==> src/rtl/alu_issue_seq.sv <==
// Issue sequencer for the combinational ripple ALU: registers one op, captures the ALU outputs, returns them on a valid/ready port.
// Optional shift-add 32x32 multiply over the ALU's ADD, compiled in with ALU_ISSUE_SEQ_MUL_EN.
module alu_issue_seq #(
  parameter int WIDTH = 32
) (
  input  logic             clk_i,
  input  logic             rst_i,
  input  logic             req_valid,
  output logic             req_ready,
  input  logic [3:0]       req_op,
  input  logic [WIDTH-1:0] req_a,
  input  logic [WIDTH-1:0] req_b,
  output logic [WIDTH-1:0] alu_src1,
  output logic [WIDTH-1:0] alu_src2,
  output logic [3:0]       alu_ctrl,
  input  logic [WIDTH-1:0] alu_result,
  input  logic             alu_zero,
  input  logic             alu_cout,
  input  logic             alu_overflow,
  output logic             rsp_valid,
  input  logic             rsp_ready,
  output logic [WIDTH-1:0] rsp_result,
  output logic             rsp_zero,
  output logic             rsp_cout,
  output logic             rsp_ovf,
  output logic             rsp_err
);

  localparam logic [3:0] OP_AND = 4'b0000;
  localparam logic [3:0] OP_OR  = 4'b0001;
  localparam logic [3:0] OP_ADD = 4'b0010;
  localparam logic [3:0] OP_SUB = 4'b0110;
  localparam logic [3:0] OP_SLT = 4'b0111;
  localparam logic [3:0] OP_NOR = 4'b1100;

`ifdef ALU_ISSUE_SEQ_MUL_EN
  localparam logic [3:0] OP_MUL = 4'b1000;
  typedef enum logic [1:0] {S_IDLE, S_EXEC, S_MUL, S_RESP} state_t;
`else
  typedef enum logic [1:0] {S_IDLE, S_EXEC, S_RESP} state_t;
`endif

  state_t           state_q, state_d;
  logic [WIDTH-1:0] src1_q, src1_d, src2_q, src2_d;
  logic [3:0]       ctrl_q, ctrl_d;
  logic [WIDTH-1:0] res_q, res_d;
  logic             zero_q, zero_d, cout_q, cout_d, ovf_q, ovf_d, err_q, err_d;
  logic             simple_op;

`ifdef ALU_ISSUE_SEQ_MUL_EN
  logic [WIDTH-1:0] acc_q, acc_d, mcand_q, mcand_d, mplier_q, mplier_d, acc_nxt;
  logic [4:0]       cnt_q, cnt_d;
`endif

  always_comb begin
    case (req_op)
      OP_AND, OP_OR, OP_ADD, OP_SUB, OP_SLT, OP_NOR: simple_op = 1'b1;
      default:                                       simple_op = 1'b0;
    endcase
  end

  always_ff @(posedge clk_i) begin
    if (rst_i) begin
      state_q  <= S_IDLE;
      src1_q   <= '0;
      src2_q   <= '0;
      ctrl_q   <= 4'b0000;
      res_q    <= '0;
      zero_q   <= 1'b0;
      cout_q   <= 1'b0;
      ovf_q    <= 1'b0;
      err_q    <= 1'b0;
`ifdef ALU_ISSUE_SEQ_MUL_EN
      acc_q    <= '0;
      mcand_q  <= '0;
      mplier_q <= '0;
      cnt_q    <= '0;
`endif
    end else begin
      state_q  <= state_d;
      src1_q   <= src1_d;
      src2_q   <= src2_d;
      ctrl_q   <= ctrl_d;
      res_q    <= res_d;
      zero_q   <= zero_d;
      cout_q   <= cout_d;
      ovf_q    <= ovf_d;
      err_q    <= err_d;
`ifdef ALU_ISSUE_SEQ_MUL_EN
      acc_q    <= acc_d;
      mcand_q  <= mcand_d;
      mplier_q <= mplier_d;
      cnt_q    <= cnt_d;
`endif
    end
  end

  always_comb begin
    state_d  = state_q;
    src1_d   = src1_q;
    src2_d   = src2_q;
    ctrl_d   = ctrl_q;
    res_d    = res_q;
    zero_d   = zero_q;
    cout_d   = cout_q;
    ovf_d    = ovf_q;
    err_d    = err_q;
`ifdef ALU_ISSUE_SEQ_MUL_EN
    acc_d    = acc_q;
    mcand_d  = mcand_q;
    mplier_d = mplier_q;
    cnt_d    = cnt_q;
    acc_nxt  = mplier_q[0] ? alu_result : acc_q;
`endif

    case (state_q)
      S_IDLE: begin
        if (req_valid) begin
          ctrl_d = req_op;
          src1_d = req_a;
          src2_d = req_b;
          if (simple_op) begin
            state_d = S_EXEC;
`ifdef ALU_ISSUE_SEQ_MUL_EN
          end else if (req_op == OP_MUL) begin
            // The ALU must already see acc=0 + mcand under ADD in the first iteration.
            ctrl_d   = OP_ADD;
            src1_d   = '0;
            src2_d   = req_a;
            acc_d    = '0;
            mcand_d  = req_a;
            mplier_d = req_b;
            cnt_d    = '0;
            state_d  = S_MUL;
`endif
          end else begin
            res_d   = '0;
            zero_d  = 1'b0;
            cout_d  = 1'b0;
            ovf_d   = 1'b0;
            err_d   = 1'b1;
            state_d = S_RESP;
          end
        end
      end
      S_EXEC: begin
        res_d   = alu_result;
        zero_d  = alu_zero;
        cout_d  = alu_cout;
        ovf_d   = alu_overflow;
        err_d   = 1'b0;
        state_d = S_RESP;
      end
`ifdef ALU_ISSUE_SEQ_MUL_EN
      S_MUL: begin
        acc_d    = acc_nxt;
        mcand_d  = mcand_q << 1;
        mplier_d = mplier_q >> 1;
        cnt_d    = cnt_q + 5'd1;
        src1_d   = acc_nxt;
        src2_d   = mcand_q << 1;
        if (cnt_q == 5'd31) begin
          res_d   = acc_nxt;
          zero_d  = (acc_nxt == '0);
          cout_d  = 1'b0;
          ovf_d   = 1'b0;
          err_d   = 1'b0;
          state_d = S_RESP;
        end
      end
`endif
      S_RESP: begin
        if (rsp_ready) state_d = S_IDLE;
      end
      default: state_d = S_IDLE;
    endcase
  end

  assign req_ready  = (state_q == S_IDLE);
  assign rsp_valid  = (state_q == S_RESP);
  assign alu_src1   = src1_q;
  assign alu_src2   = src2_q;
  assign alu_ctrl   = ctrl_q;
  assign rsp_result = res_q;
  assign rsp_zero   = zero_q;
  assign rsp_cout   = cout_q;
  assign rsp_ovf    = ovf_q;
  assign rsp_err    = err_q;

endmodule

==> config.mk <==
export PLATFORM = asap7
export DESIGN_NAME = alu_issue_seq
export DESIGN_NICKNAME = d
export VERILOG_FILES = /design/src/rtl/alu_issue_seq.sv
export SDC_FILE = /design/constraint.sdc
export NUM_CORES = 1
export LEC_CHECK = 0
export ABC_AREA = 0
export BUFFER_PORTS_ARGS = -buffer_cell BUFx2_ASAP7_75t_R
export CAP_MARGIN = 15
export CORE_MARGIN = 1
export CORE_UTILIZATION = 48
export CORNER = TC
export DETAILED_ROUTE_END_ITERATION = 12
export PLACE_DENSITY = 0.79
export SYNTH_ARGS = -nofsm -noshare
export SYNTH_HDL_FRONTEND = slang
export SYNTH_SLANG_ARGS = --single-unit
==> constraint.sdc <==
# times in ps, capacitances in fF
create_clock -name clk_i -period 270 [get_ports clk_i]
set_input_delay 40.5 -clock clk_i [delete_from_list [all_inputs] [get_ports clk_i]]
set_output_delay 40.5 -clock clk_i [all_outputs]
set_load 1 [all_outputs]
Yosys cells after proc, flatten, opt, wreduce, memory -nomap -nowiden

Cells that the tools add are included.

Eq/ne operators: 10
Muxes and demuxes: 16
Reductions and logical operators: 7

Operators with widths:

| kind                                                  | number |
|---|---|
| two-way mux 32 bit                                    | 2 |
| case mux 32 bit (2 select lines)                      | 1 |
| == test 4 x 3 -> 1 bit, second input constant         | 2 |
| case mux 1 bit (2 select lines)                       | 4 |
| two-way mux 2 bit                                     | 3 |
| case mux 2 bit (3 select lines)                       | 1 |
| OR reduction 6 bit                                    | 1 |
| two-way mux 1 bit                                     | 5 |
| == test 4 x 1 -> 1 bit, second input constant         | 1 |
| == test 4 x 2 -> 1 bit, second input constant         | 1 |
| == test 4 bit, second input constant                  | 1 |
| zero test 4 bit                                       | 1 |
| inequality test 2 bit, second input constant          | 2 |
| AND reduction 2 bit                                   | 2 |
| AND reduction 3 bit                                   | 1 |
| == test 2 x 1 -> 1 bit, second input constant         | 1 |
| == test 2 bit, second input constant                  | 1 |
| zero test 2 bit                                       | 1 |
| inequality test 2 x 1 -> 1 bit, second input constant | 1 |
| nonzero test 2 bit                                    | 1 |

Flip-flop bits (word level): 106
Input bits: 107
Logic and storage cells: 42

Depth between registers and ports, before layout

Gate-level depths: netlist (run 1).

Depth after elaboration: 6
Gate-level depth with buffers: 6
Depth with buffers taken out: 4

Worst setup path after synthesis (run 1)

No wires, ideal clock.

Path kind: register to register
Start point: register state_q[1]
End point: register src1_q[0], in the netlist alu_src1[0]
Setup time: 20.1 ps
Data arrival time: 205.1 ps
Required time: 249.9 ps
Slack: 44.8 ps
Stages on the path, launching flop included: 6
Path buffers: 2
Cells stage by stage: DFFHQNx1 -> AND2x2 -> NAND2x1 -> BUFx2 -> BUFx2 -> OA211x2

Longest elaborated chain between the ends: 2

Ends and longest elaborated chain:

| what                                 | line | source |
|---|---|---|
| from (decl)                          | 43   | `state_t state_q, state_d;` |
| from (signal assigned)               | 80   | `state_q <= state_d;` |
| zero test 2 bit                      | 116  | `case (state_q)` |
| AND reduction 2 bit (no source line) | --   |  |
| to (signal assigned)                 | 81   | `src1_q <= src1_d;` |
| to (decl)                            | 44   | `logic [WIDTH-1:0] src1_q, src1_d, src2_q, src2_d;` |

No other way between the ends.
A chain may end at the register's enable or synchronous reset.

Final worst setup path (run 1)

Start point: register state_q[1]
End point: register res_q[24], in the netlist rsp_result[24]

Longest elaborated chain between the ends: 3
Elaborated cells on any way between the ends: 7

Ends and longest elaborated chain:

| what                                                                                | line | source |
|---|---|---|
| zero test 2 bit / == test 2 x 1 -> 1 bit (equally long branches)                    | 116  |  |
| inequality test 2 bit (no source line) / nonzero test 2 bit (equally long branches) | --   |  |
| AND reduction 3 bit (no source line)                                                | --   |  |
| to (signal assigned)                                                                | 84   | `res_q <= res_d;` |
| to (decl)                                                                           | 46   | `logic [WIDTH-1:0] res_q, res_d;` |

Parallel ways exist; a longest one is shown, timed or not.

==> impl_metrics.tcl, run 1 <==
set metrics [dict create \
    r2r_cells 5 \
    final_common_cell "BUFx2" \
    synth_cell_type_count 16 \
    finalCritPeriodShare_pct 94.2 \
    die_x_um 13.0 \
    die_area_um2 170 \
    p_sw_mw 0.271 \
    worst_setup_path_start_kind "flop" \
    cap_violations 0 \
    peakVddDrop_uv 6450 \
    place_area_um2 74.2 \
    fin_crit_ps 254 \
    crit_required_ps 334 \
    max_slew_margin_pct 64.4 \
    finalClockSkew_ps 4.59 \
    post-dp-hpwl_mm 1.03 \
    synthTopCellsByArea "DFFHQNx1 53%, OA211x2 14%, AO21x1 10%, INVx1 8.4%, AO32x1 7.0%" \
    min_to "rsp_err" \
    htreeDepth 3 \
    hold_path_depth 3 \
    end_kind "flop" \
    grt_pass1_vias 4845 \
    top_layer "M5" \
    yosys.area.top_type "DFFHQNx1" \
    drive_above_1_share_pct 55.4 \
    clk_pin_slew_ps 30 \
    postSynthCellCount 443 \
    wire_per_inst_um 1.88 \
    syn_nets 550 \
    worst_pin_slew_ps 114 \
    ant_nets 0 \
    cts_num_sinks 106 \
    place_inst 705 \
    hold_viol 0 \
    slowest_stage "OR3x2" \
    drtPass1Iterations 4 \
    path_cells "BUFx3 > INVx1 > OR3x1 > OR3x2 > AO32x1" \
    ys_ff_latch 106 \
    switching_share_pct 25.8 \
    p_comb_share_pct 23.1 \
    ys_warn_count 1 \
    r2r_setup_slack_ps 16 \
    setup_viol 0 \
    fmax_mhz 3930 \
    core_um2 118 \
    cts_tree "built" \
    grt_usage_pct 10.4 \
    overflow 0 \
    antenna_cells 0 \
    clk_latency_ps 66 \
    ios 213 \
    cts_buffers 9 \
    seqPwrFrac_pct 49.3 \
    fin_area_um2 84.5 \
    p_per_area_mw_per_mm2 12400 \
    internal-power_mw 0.777 \
    clock_path_buffers 2 \
    status "completed" \
    avgSynthCellArea_um2 0.132 \
    rsz0062_at_grt "no" \
    portBuffers 212 \
    netlist_area_um2 58.5 \
    worstReg2RegEnd "rsp_result[24]" \
    dr_wl_m3_um 690 \
    num_vias 5444 \
    critical_path_class "flop to flop" \
    initial_core_util_pct 49.4 \
    slew_violations 0 \
    route.detailed.drc 0 \
    nNetsFinal 849 \
    p_leak_nw 75.7 \
    ys_seq_area_share_pct 52.8 \
    drt_iter0_markers 163 \
    setup_tns_ps 0 \
    grt_first_pass_wirelength_mm 2.29 \
    row_count 40 \
    stdcell_count 827 \
    syn2layout_area_growth_pct 44.4 \
    hp-start "rst_i" \
    fp.dieH_um 13.0 \
    final_cell_mix "312 x BUFx2, 112 x INVx1, 106 x DFFHQNx1" \
    hp-class "input port to flop" \
    route.m4.wl_um 273 \
    synth_top_area_share_pct 52.8 \
    critPathMaxFanout 37 \
    routed_via_density 6.58 \
    finalWirelength_mm 1.56 \
    clockRootBuffer "BUFx4" \
    regToRegStartpoint "state_q[1]" \
    p_total_mw 1.05 \
    power.share.clock_pct 27.6 \
    grt_max_degree 71 \
    arrival_ps 318 \
    num-fill-cells 523 \
    wl_m2_um 506 \
    cpPeakStageDelay_ps 71 \
    place_congestion 0.562 \
]
-- layer usage --
metal,GRT usage (%),vias to the layer above
M2,22.9,2701
M1,-,2104
M7,0,-
M5,4.28,0
M3,18.8,536
M6,0,0
M4,5.71,103
-- cell families (layout without fill, tap and decap cells) --
family / after synthesis / in the layout / synth area share, %
buffers and inverters: 150 / 454 / 13.6
AO/OA/AOI/OAI: 175 / 175 / 31.7
flip-flops: 106 / 106 / 52.8
AND/OR/NAND/NOR: 12 / 12 / 1.87
-- worst max-delay path by stage --
stage | startpoint | endpoint | slack [ps] | cells after the start
after floorplan | state_q[1] | alu_src1[0] | 45 | 5
after global routing | state_q[0] | rsp_result[15] | 10 | 7
after detailed placement | req_op[1] | rsp_result[24] | 24 | 5
final | state_q[1] | rsp_result[24] | 16 | 5
after global placement | req_op[1] | rsp_result[13] | 27 | 5
after CTS | state_q[1] | req_ready | 2 | 3
-- cell usage after synthesis --
cell type	count
OR3x1	2
BUFx2	34
OR3x2	1
AO21x1	68
BUFx6f	4
NOR2x1	1
AOI211x1	2
NAND2x1	1
INVx1	112
AOI21x1	2
OA211x2	68
AND2x2	3
AO32x1	35
AND3x1	2
DFFHQNx1	106
AND4x1	2
-- what timing repair did --
action / 4_1_cts / 5_1_grt
pin swaps: 0 / 1
cloned: 0 / 1
hold endpoints to repair: 49 / 52
hold buffers: 49 / 52
setup endpoints to repair: 1 / 1
resized for setup: 4 / 4
setup buffers: 2 / 2
-- state kept, by name, indices dropped and copies added, names as in the netlist --
signal / cells
rsp_zero: 1
alu_src1: 32
rsp_result: 32
rsp_err: 1
alu_ctrl: 4
rsp_cout: 1
alu_src2: 32
rsp_ovf: 1
state_q: 2
-- worst max-delay path: cells and delay by family, from the launching register on --
kind,cells,cell delay [ps]
compound gates,1,48
buf+inv,2,34
flops,1,62
simple gates,2,98
-- final cells by class --
type	instances	area [µm²]	area share [%]
Multi-Input combinational cell	187	19.7	23.3
Clock inverter	3	0.306	0.363
Clock buffer	13	1.79	2.12
Sequential cell	106	30.9	36.6
Timing Repair Buffer	326	24.5	29.0
Tap cell	80	2.33	2.76
Inverter	112	4.90	5.80
-- per-stage QoR --
step / setup WS (ps) / hold WS (ps) / util (%)
after floorplan: 44.8 / 35.2 / -
after global placement: 27.2 / 58.6 / 62.6
after detailed placement: 24.0 / 59.4 / 62.6
after CTS: 1.94 / 0.0188 / 67.7
after global routing: 9.63 / 0.835 / 71.3
final: 15.6 / 4.41 / 71.3
-- power groups by stage --
stage                     Combinational, mW  Clock [mW]  Sequential (mW)
final                                 0.242       0.289            0.516
after floorplan                       0.138           0            0.535
after CTS                             0.224       0.292            0.516
after detailed placement              0.208           0            0.536
after global routing                  0.254       0.305            0.518
after global placement                0.206           0            0.536
Power figures use the tool's default switching activity.
==> inputs of run 2 (changes only) <==
--- a/config.mk
+++ b/config.mk
@@ -13,6 +13,7 @@
 export CORNER = TC
 export DETAILED_ROUTE_END_ITERATION = 12
 export PLACE_DENSITY = 0.79
+export RECOVER_POWER = 50
 export SYNTH_ARGS = -nofsm -noshare
 export SYNTH_HDL_FRONTEND = slang
 export SYNTH_SLANG_ARGS = --single-unit
==> run 2 against run 1 <==
  * Count of clock-buffer cells in the layout unchanged
  * Via count shrank 0.33%
  * Worst setup slack improved by 3.5 ps
  * Die area unchanged
  * Sequential power is essentially flat
  * Sequential share of layout area is 0.070 points higher
  * Flip-flop and latch count unchanged
  * Global-route usage unchanged
  * Hold slack better by 0.21 ps
  * Highest routed layer unchanged
  * Core utilization fell by 0.14 points
  * Largest power group unchanged
  * Critical path type is now flop to output port
  * Clock power about the same
  * First-iteration DRC count is 4.3% lower
==> impl_metrics.tcl, run 2 (synthesis gave the netlist of run 1 again) <==
set metrics [dict create \
    status "completed" \
    num-fill-cells 526 \
    clock_path_buffers 2 \
    peakVddDrop_uv 6450 \
    grt_first_pass_wirelength_mm 2.29 \
    dr_wl_m3_um 687 \
    p_comb_share_pct 23.0 \
    portBuffers 212 \
    worst_pin_slew_ps 122 \
    final_cell_mix "313 x BUFx2, 112 x INVx1, 106 x DFFHQNx1" \
    grt_usage_pct 10.4 \
    end_kind "output port" \
    finalClockSkew_ps 4.38 \
    cap_violations 0 \
    grt_max_degree 71 \
    p_leak_nw 75.4 \
    power.share.clock_pct 27.6 \
    internal-power_mw 0.775 \
    hold_viol 0 \
    num_vias 5426 \
    arrival_ps 210 \
    r2r_setup_slack_ps 21 \
    max_slew_margin_pct 62.0 \
    slew_violations 0 \
    wire_per_inst_um 1.88 \
    post-route-util_pct 71.2 \
    hp-class "input port to flop" \
    worst_setup_path_start_kind "flop" \
    grt_pass1_vias 4845 \
    antenna_cells 0 \
    setup_viol 0 \
    ios 213 \
    place_congestion 0.562 \
    clk_pin_slew_ps 30 \
    critPathMaxFanout 35 \
    switching_share_pct 25.9 \
    die_area_um2 170 \
    routed_via_density 6.56 \
    drt_iter0_markers 156 \
    drive_above_1_share_pct 55.4 \
    cts_num_sinks 106 \
    initial_core_util_pct 49.4 \
    route.detailed.drc 0 \
    p_sw_mw 0.271 \
    clk_latency_ps 66 \
    ant_nets 0 \
    htreeDepth 3 \
    setup_tns_ps 0 \
    fp.dieH_um 13.0 \
    seqPwrFrac_pct 49.3 \
    fin_crit_ps 251 \
    post-dp-hpwl_mm 1.03 \
    cts_tree "built" \
    crit_required_ps 230 \
    core_um2 118 \
    overflow 0 \
    critical_path_class "flop to output port" \
    fmax_mhz 3980 \
    rsz0062_at_grt "no" \
    drtPass1Iterations 4 \
    clockRootBuffer "BUFx4" \
    row_count 40 \
    finalCritPeriodShare_pct 92.9 \
    die_x_um 13.0 \
    wl_m2_um 509 \
    syn2layout_area_growth_pct 44.1 \
    nNetsFinal 849 \
    cts_buffers 9 \
    route.m4.wl_um 272 \
    final_common_cell "BUFx2" \
    finalWirelength_mm 1.56 \
    p_per_area_mw_per_mm2 12400 \
]
==> run 2: cell count changes in the layout (fill, tap and decap cells not counted) <==
| cell | previous run | this run |
|---|---|---|
| BUFx8 | 1 | 0 |
| BUFx2 | 312 | 313 |
| AND2x2 | 2 | 3 |
| AND2x4 | 1 | 0 |
==> run 2: metrics by stage <==
stage / area, µm² / hold slack (ps) / instances / setup WS, ps / total power [mW]
detailed placement: 74.2 / 59.4 / 705 / 24.0 / 0.744
global placement: 74.2 / 58.6 / 705 / 27.2 / 0.742
CTS: 80.2 / 0.0188 / 772 / 1.94 / 1.03
floorplan: 58.5 / 35.2 / 443 / 44.8 / 0.673
global route: 84.3 / 0.835 / 827 / 8.54 / 1.07
finish: 84.3 / 4.62 / 827 / 19.1 / 1.05
==> run 2: timing repair <==
| action | CTS | global route |
|---|---|---|
| hold buffers | 49 | 52 |
| gates resized for setup | 4 | 4 |
| setup endpoints to repair | 1 | 1 |
| setup buffers | 2 | 2 |
| pin swaps | 0 | 1 |
| cloned | 0 | 1 |
| hold endpoints to repair | 49 | 52 |
==> run 2: worst max-delay path, stage by stage (launching register included) <==
cell and delay, ps:
DFFHQNx1 58, AND2x2 31, BUFx16f 27, BUFx6f 23
==> run 2: power groups by stage <==
| stage | registers, mW | clock network [mW] | logic, mW |
|---|---|---|---|
| final | 0.516 | 0.289 | 0.241 |
| after global routing | 0.517 | 0.305 | 0.252 |
| after CTS | 0.516 | 0.292 | 0.224 |
| after detailed placement | 0.536 | 0 | 0.208 |
| after global placement | 0.536 | 0 | 0.206 |
| after floorplan | 0.535 | 0 | 0.138 |
==> run 2: layer usage <==
| metal | up-vias | track usage (%) | share of wire (%) |
|---|---|---|---|
| M5 | 0 | 4.28 | 5.5 |
| M2 | 2685 | 22.9 | 33 |
| M4 | 104 | 5.71 | 17 |
| M1 | 2104 | - | - |
| M3 | 533 | 18.8 | 44 |
| M6 | 0 | 0 | 0 |
| M7 | - | 0 | 0 |
==> run 2: final timing paths <==
path / startpoint / end / cells past startpoint
hold reg to reg: rsp_err / rsp_err / 1
setup reg to reg: state_q[1] / rsp_result[24] / 5
setup / recovery: state_q[1] / req_ready / 3
hold / removal: rst_i / rsp_err / 3
==> run 2: layout make-up <==
type                       instances  area [µm²]  share of cell area, %
clock inverter                     3       0.306                  0.363
sequential                       106        30.9                   36.7
timing repair buffer             326        24.4                   29.0
tap                               80        2.33                   2.77
clock buffer                      13        1.79                   2.13
inverter                         112        4.90                   5.81
multi-input combinational        187        19.6                   23.3
==> inputs of run 3 (changes only) <==
--- a/config.mk
+++ b/config.mk
@@ -12,8 +12,10 @@
 export CORE_UTILIZATION = 48
 export CORNER = TC
 export DETAILED_ROUTE_END_ITERATION = 12
+export GPL_ROUTABILITY_DRIVEN = 0
 export PLACE_DENSITY = 0.79
 export RECOVER_POWER = 50
+export REMOVE_ABC_BUFFERS = 1
 export SYNTH_ARGS = -nofsm -noshare
 export SYNTH_HDL_FRONTEND = slang
 export SYNTH_SLANG_ARGS = --single-unit
==> run 3 against run 2 <==
  * Sequential power hardly changed
  * Critical endpoint unchanged
  * Power decreased by 1.0%
  * Non-clock buffer count stayed put
  * Final area is 0.43% lower
  * Largest power group unchanged
  * Maximum frequency decreased by 3.6%
==> impl_metrics.tcl, run 3 (synthesis gave the netlist of run 1 again) <==
set metrics [dict create \
    arrival_ps 220 \
    fp.dieH_um 13.0 \
    hold_viol 0 \
    endpoint "req_ready" \
    cpPeakStageDelay_ps 61 \
    slowest_stage "DFFHQNx1" \
    htreeDepth 3 \
    clk_pin_slew_ps 29 \
    rsz0062_at_grt "no" \
    fin_crit_ps 260 \
    portBuffers 212 \
    p_sw_mw 0.261 \
    crit_required_ps 230 \
    initial_core_util_pct 49.4 \
    die_x_um 13.0 \
    num_vias 5476 \
    p_per_area_mw_per_mm2 12300 \
    critical_path_class "flop to output port" \
    drtPass1Iterations 4 \
    row_count 40 \
    routed_via_density 6.64 \
    p_leak_nw 74.7 \
    ant_nets 0 \
    worst_pin_slew_ps 116 \
    regToRegStartpoint "state_q[1]" \
    setup_ws_ps 9.72 \
    hp-class "input port to flop" \
    r2r_cells 5 \
    crit_cells 3 \
    path_cells "AND2x4 > BUFx10 > BUFx6f" \
    route.detailed.drc 0 \
    slew_violations 0 \
    syn2layout_area_growth_pct 43.5 \
    grt_pass1_vias 4812 \
    internal-power_mw 0.774 \
    grt_max_degree 55 \
    die_area_um2 170 \
    critPathMaxFanout 43 \
    antenna_cells 0 \
    cp_num_buf_inv 2 \
    cts_num_sinks 106 \
    ios 213 \
    switching_share_pct 25.2 \
    setup_viol 0 \
    p_comb_share_pct 23.1 \
    max_slew_margin_pct 63.7 \
    grt_usage_pct 10.5 \
    finalClockSkew_ps 4.71 \
    stdcell_count 825 \
    final_cell_mix "313 x BUFx2, 112 x INVx1, 106 x DFFHQNx1" \
    status "completed" \
    crit_path_start "state_q[1]" \
    cts_tree "built" \
    pre_cts_slack_ps 21.1 \
    worstReg2RegEnd "rsp_zero" \
    seqPwrFrac_pct 49.9 \
    core_um2 118 \
    cts_buffers 9 \
    cap_violations 0 \
    clockRootBuffer "BUFx4" \
    r2r_setup_slack_ps 13 \
    drive_above_1_share_pct 55.3 \
    end_kind "output port" \
    worst_setup_path_start_kind "flop" \
    final_common_cell "BUFx2" \
    peakVddDrop_uv 7830 \
    drt_iter0_markers 121 \
    critPathTopFamily "flip-flops" \
    finalWirelength_mm 1.58 \
    post-dp-hpwl_mm 1.05 \
    wire_per_inst_um 1.92 \
    num-fill-cells 570 \
    overflow 0 \
    fmax_mhz 3840 \
    nNetsFinal 849 \
    clk_latency_ps 66 \
    clock_path_buffers 2 \
    power.share.clock_pct 27.0 \
    place_inst 707 \
    grt_first_pass_wirelength_mm 2.30 \
    finalCritPeriodShare_pct 96.4 \
]
## run 3: tightest hold or removal path, stage by stage
cell      delay (ps)
BUFx2             14
BUFx2             21
AOI211x1          11
## run 3: power groups by stage
stage / Clock [mW] / Sequential [mW] / Combinational (mW)
2_1_floorplan: 0 / 0.535 / 0.121
3_5_place_dp: 0 / 0.536 / 0.208
3_3_place_gp: 0 / 0.536 / 0.206
4_1_cts: 0.279 / 0.517 / 0.220
5_1_grt: 0.291 / 0.518 / 0.252
6_report: 0.279 / 0.517 / 0.240
## run 3: metal layers
layer	vias to the layer above	GRT usage (%)	wire length [µm]
M5	2	4.40	76
M7	-	0	0
M4	91	7.26	284
M6	0	0	0
M2	2773	22.8	543
M3	508	17.8	677
M1	2102	-	-
## run 3: what timing repair did
action | in CTS | in global routing
setup endpoints to repair | 1 | 1
setup buffers | 1 | 1
resized for setup | 1 | 4
hold buffers | 38 | 64
pin swaps | 0 | 0
hold endpoints to repair | 38 | 64
## run 3: stage by stage
step	TNS, ps	cell area, µm²	hold slack, ps	util [%]	total power [mW]
CTS	0	79.1	0.116	66.8	1.02
global route	0	83.9	1.01	70.9	1.06
finish	0	83.9	4.78	70.9	1.04
detailed placement	0	74.2	59.6	62.7	0.744
floorplan	-12526	55.4	35.2	-	0.656
global placement	0	74.2	58.6	62.7	0.742
## run 3: worst min path at each step
stage	from	to	slack, ps	cells after the start
after CTS	req_a[31]	alu_src1[31]	0.1	2
after global routing	req_op[0]	alu_ctrl[0]	1	2
final	rst_i	rsp_err	5	3
after floorplan	rst_i	state_q[1]	35	1
after detailed placement	rsp_err	rsp_err	60	1
after global placement	rsp_err	rsp_err	59	1
## run 3: layout make-up
| class | instances | area [µm²] | area share (%) |
|---|---|---|---|
| well taps | 80 | 2.33 | 2.78 |
| repair buffers | 326 | 24.2 | 28.8 |
| clock buffers | 14 | 1.91 | 2.28 |
| multi-input cells | 187 | 19.7 | 23.5 |
| flip-flops and latches | 106 | 30.9 | 36.8 |
| inverters | 112 | 4.90 | 5.84 |
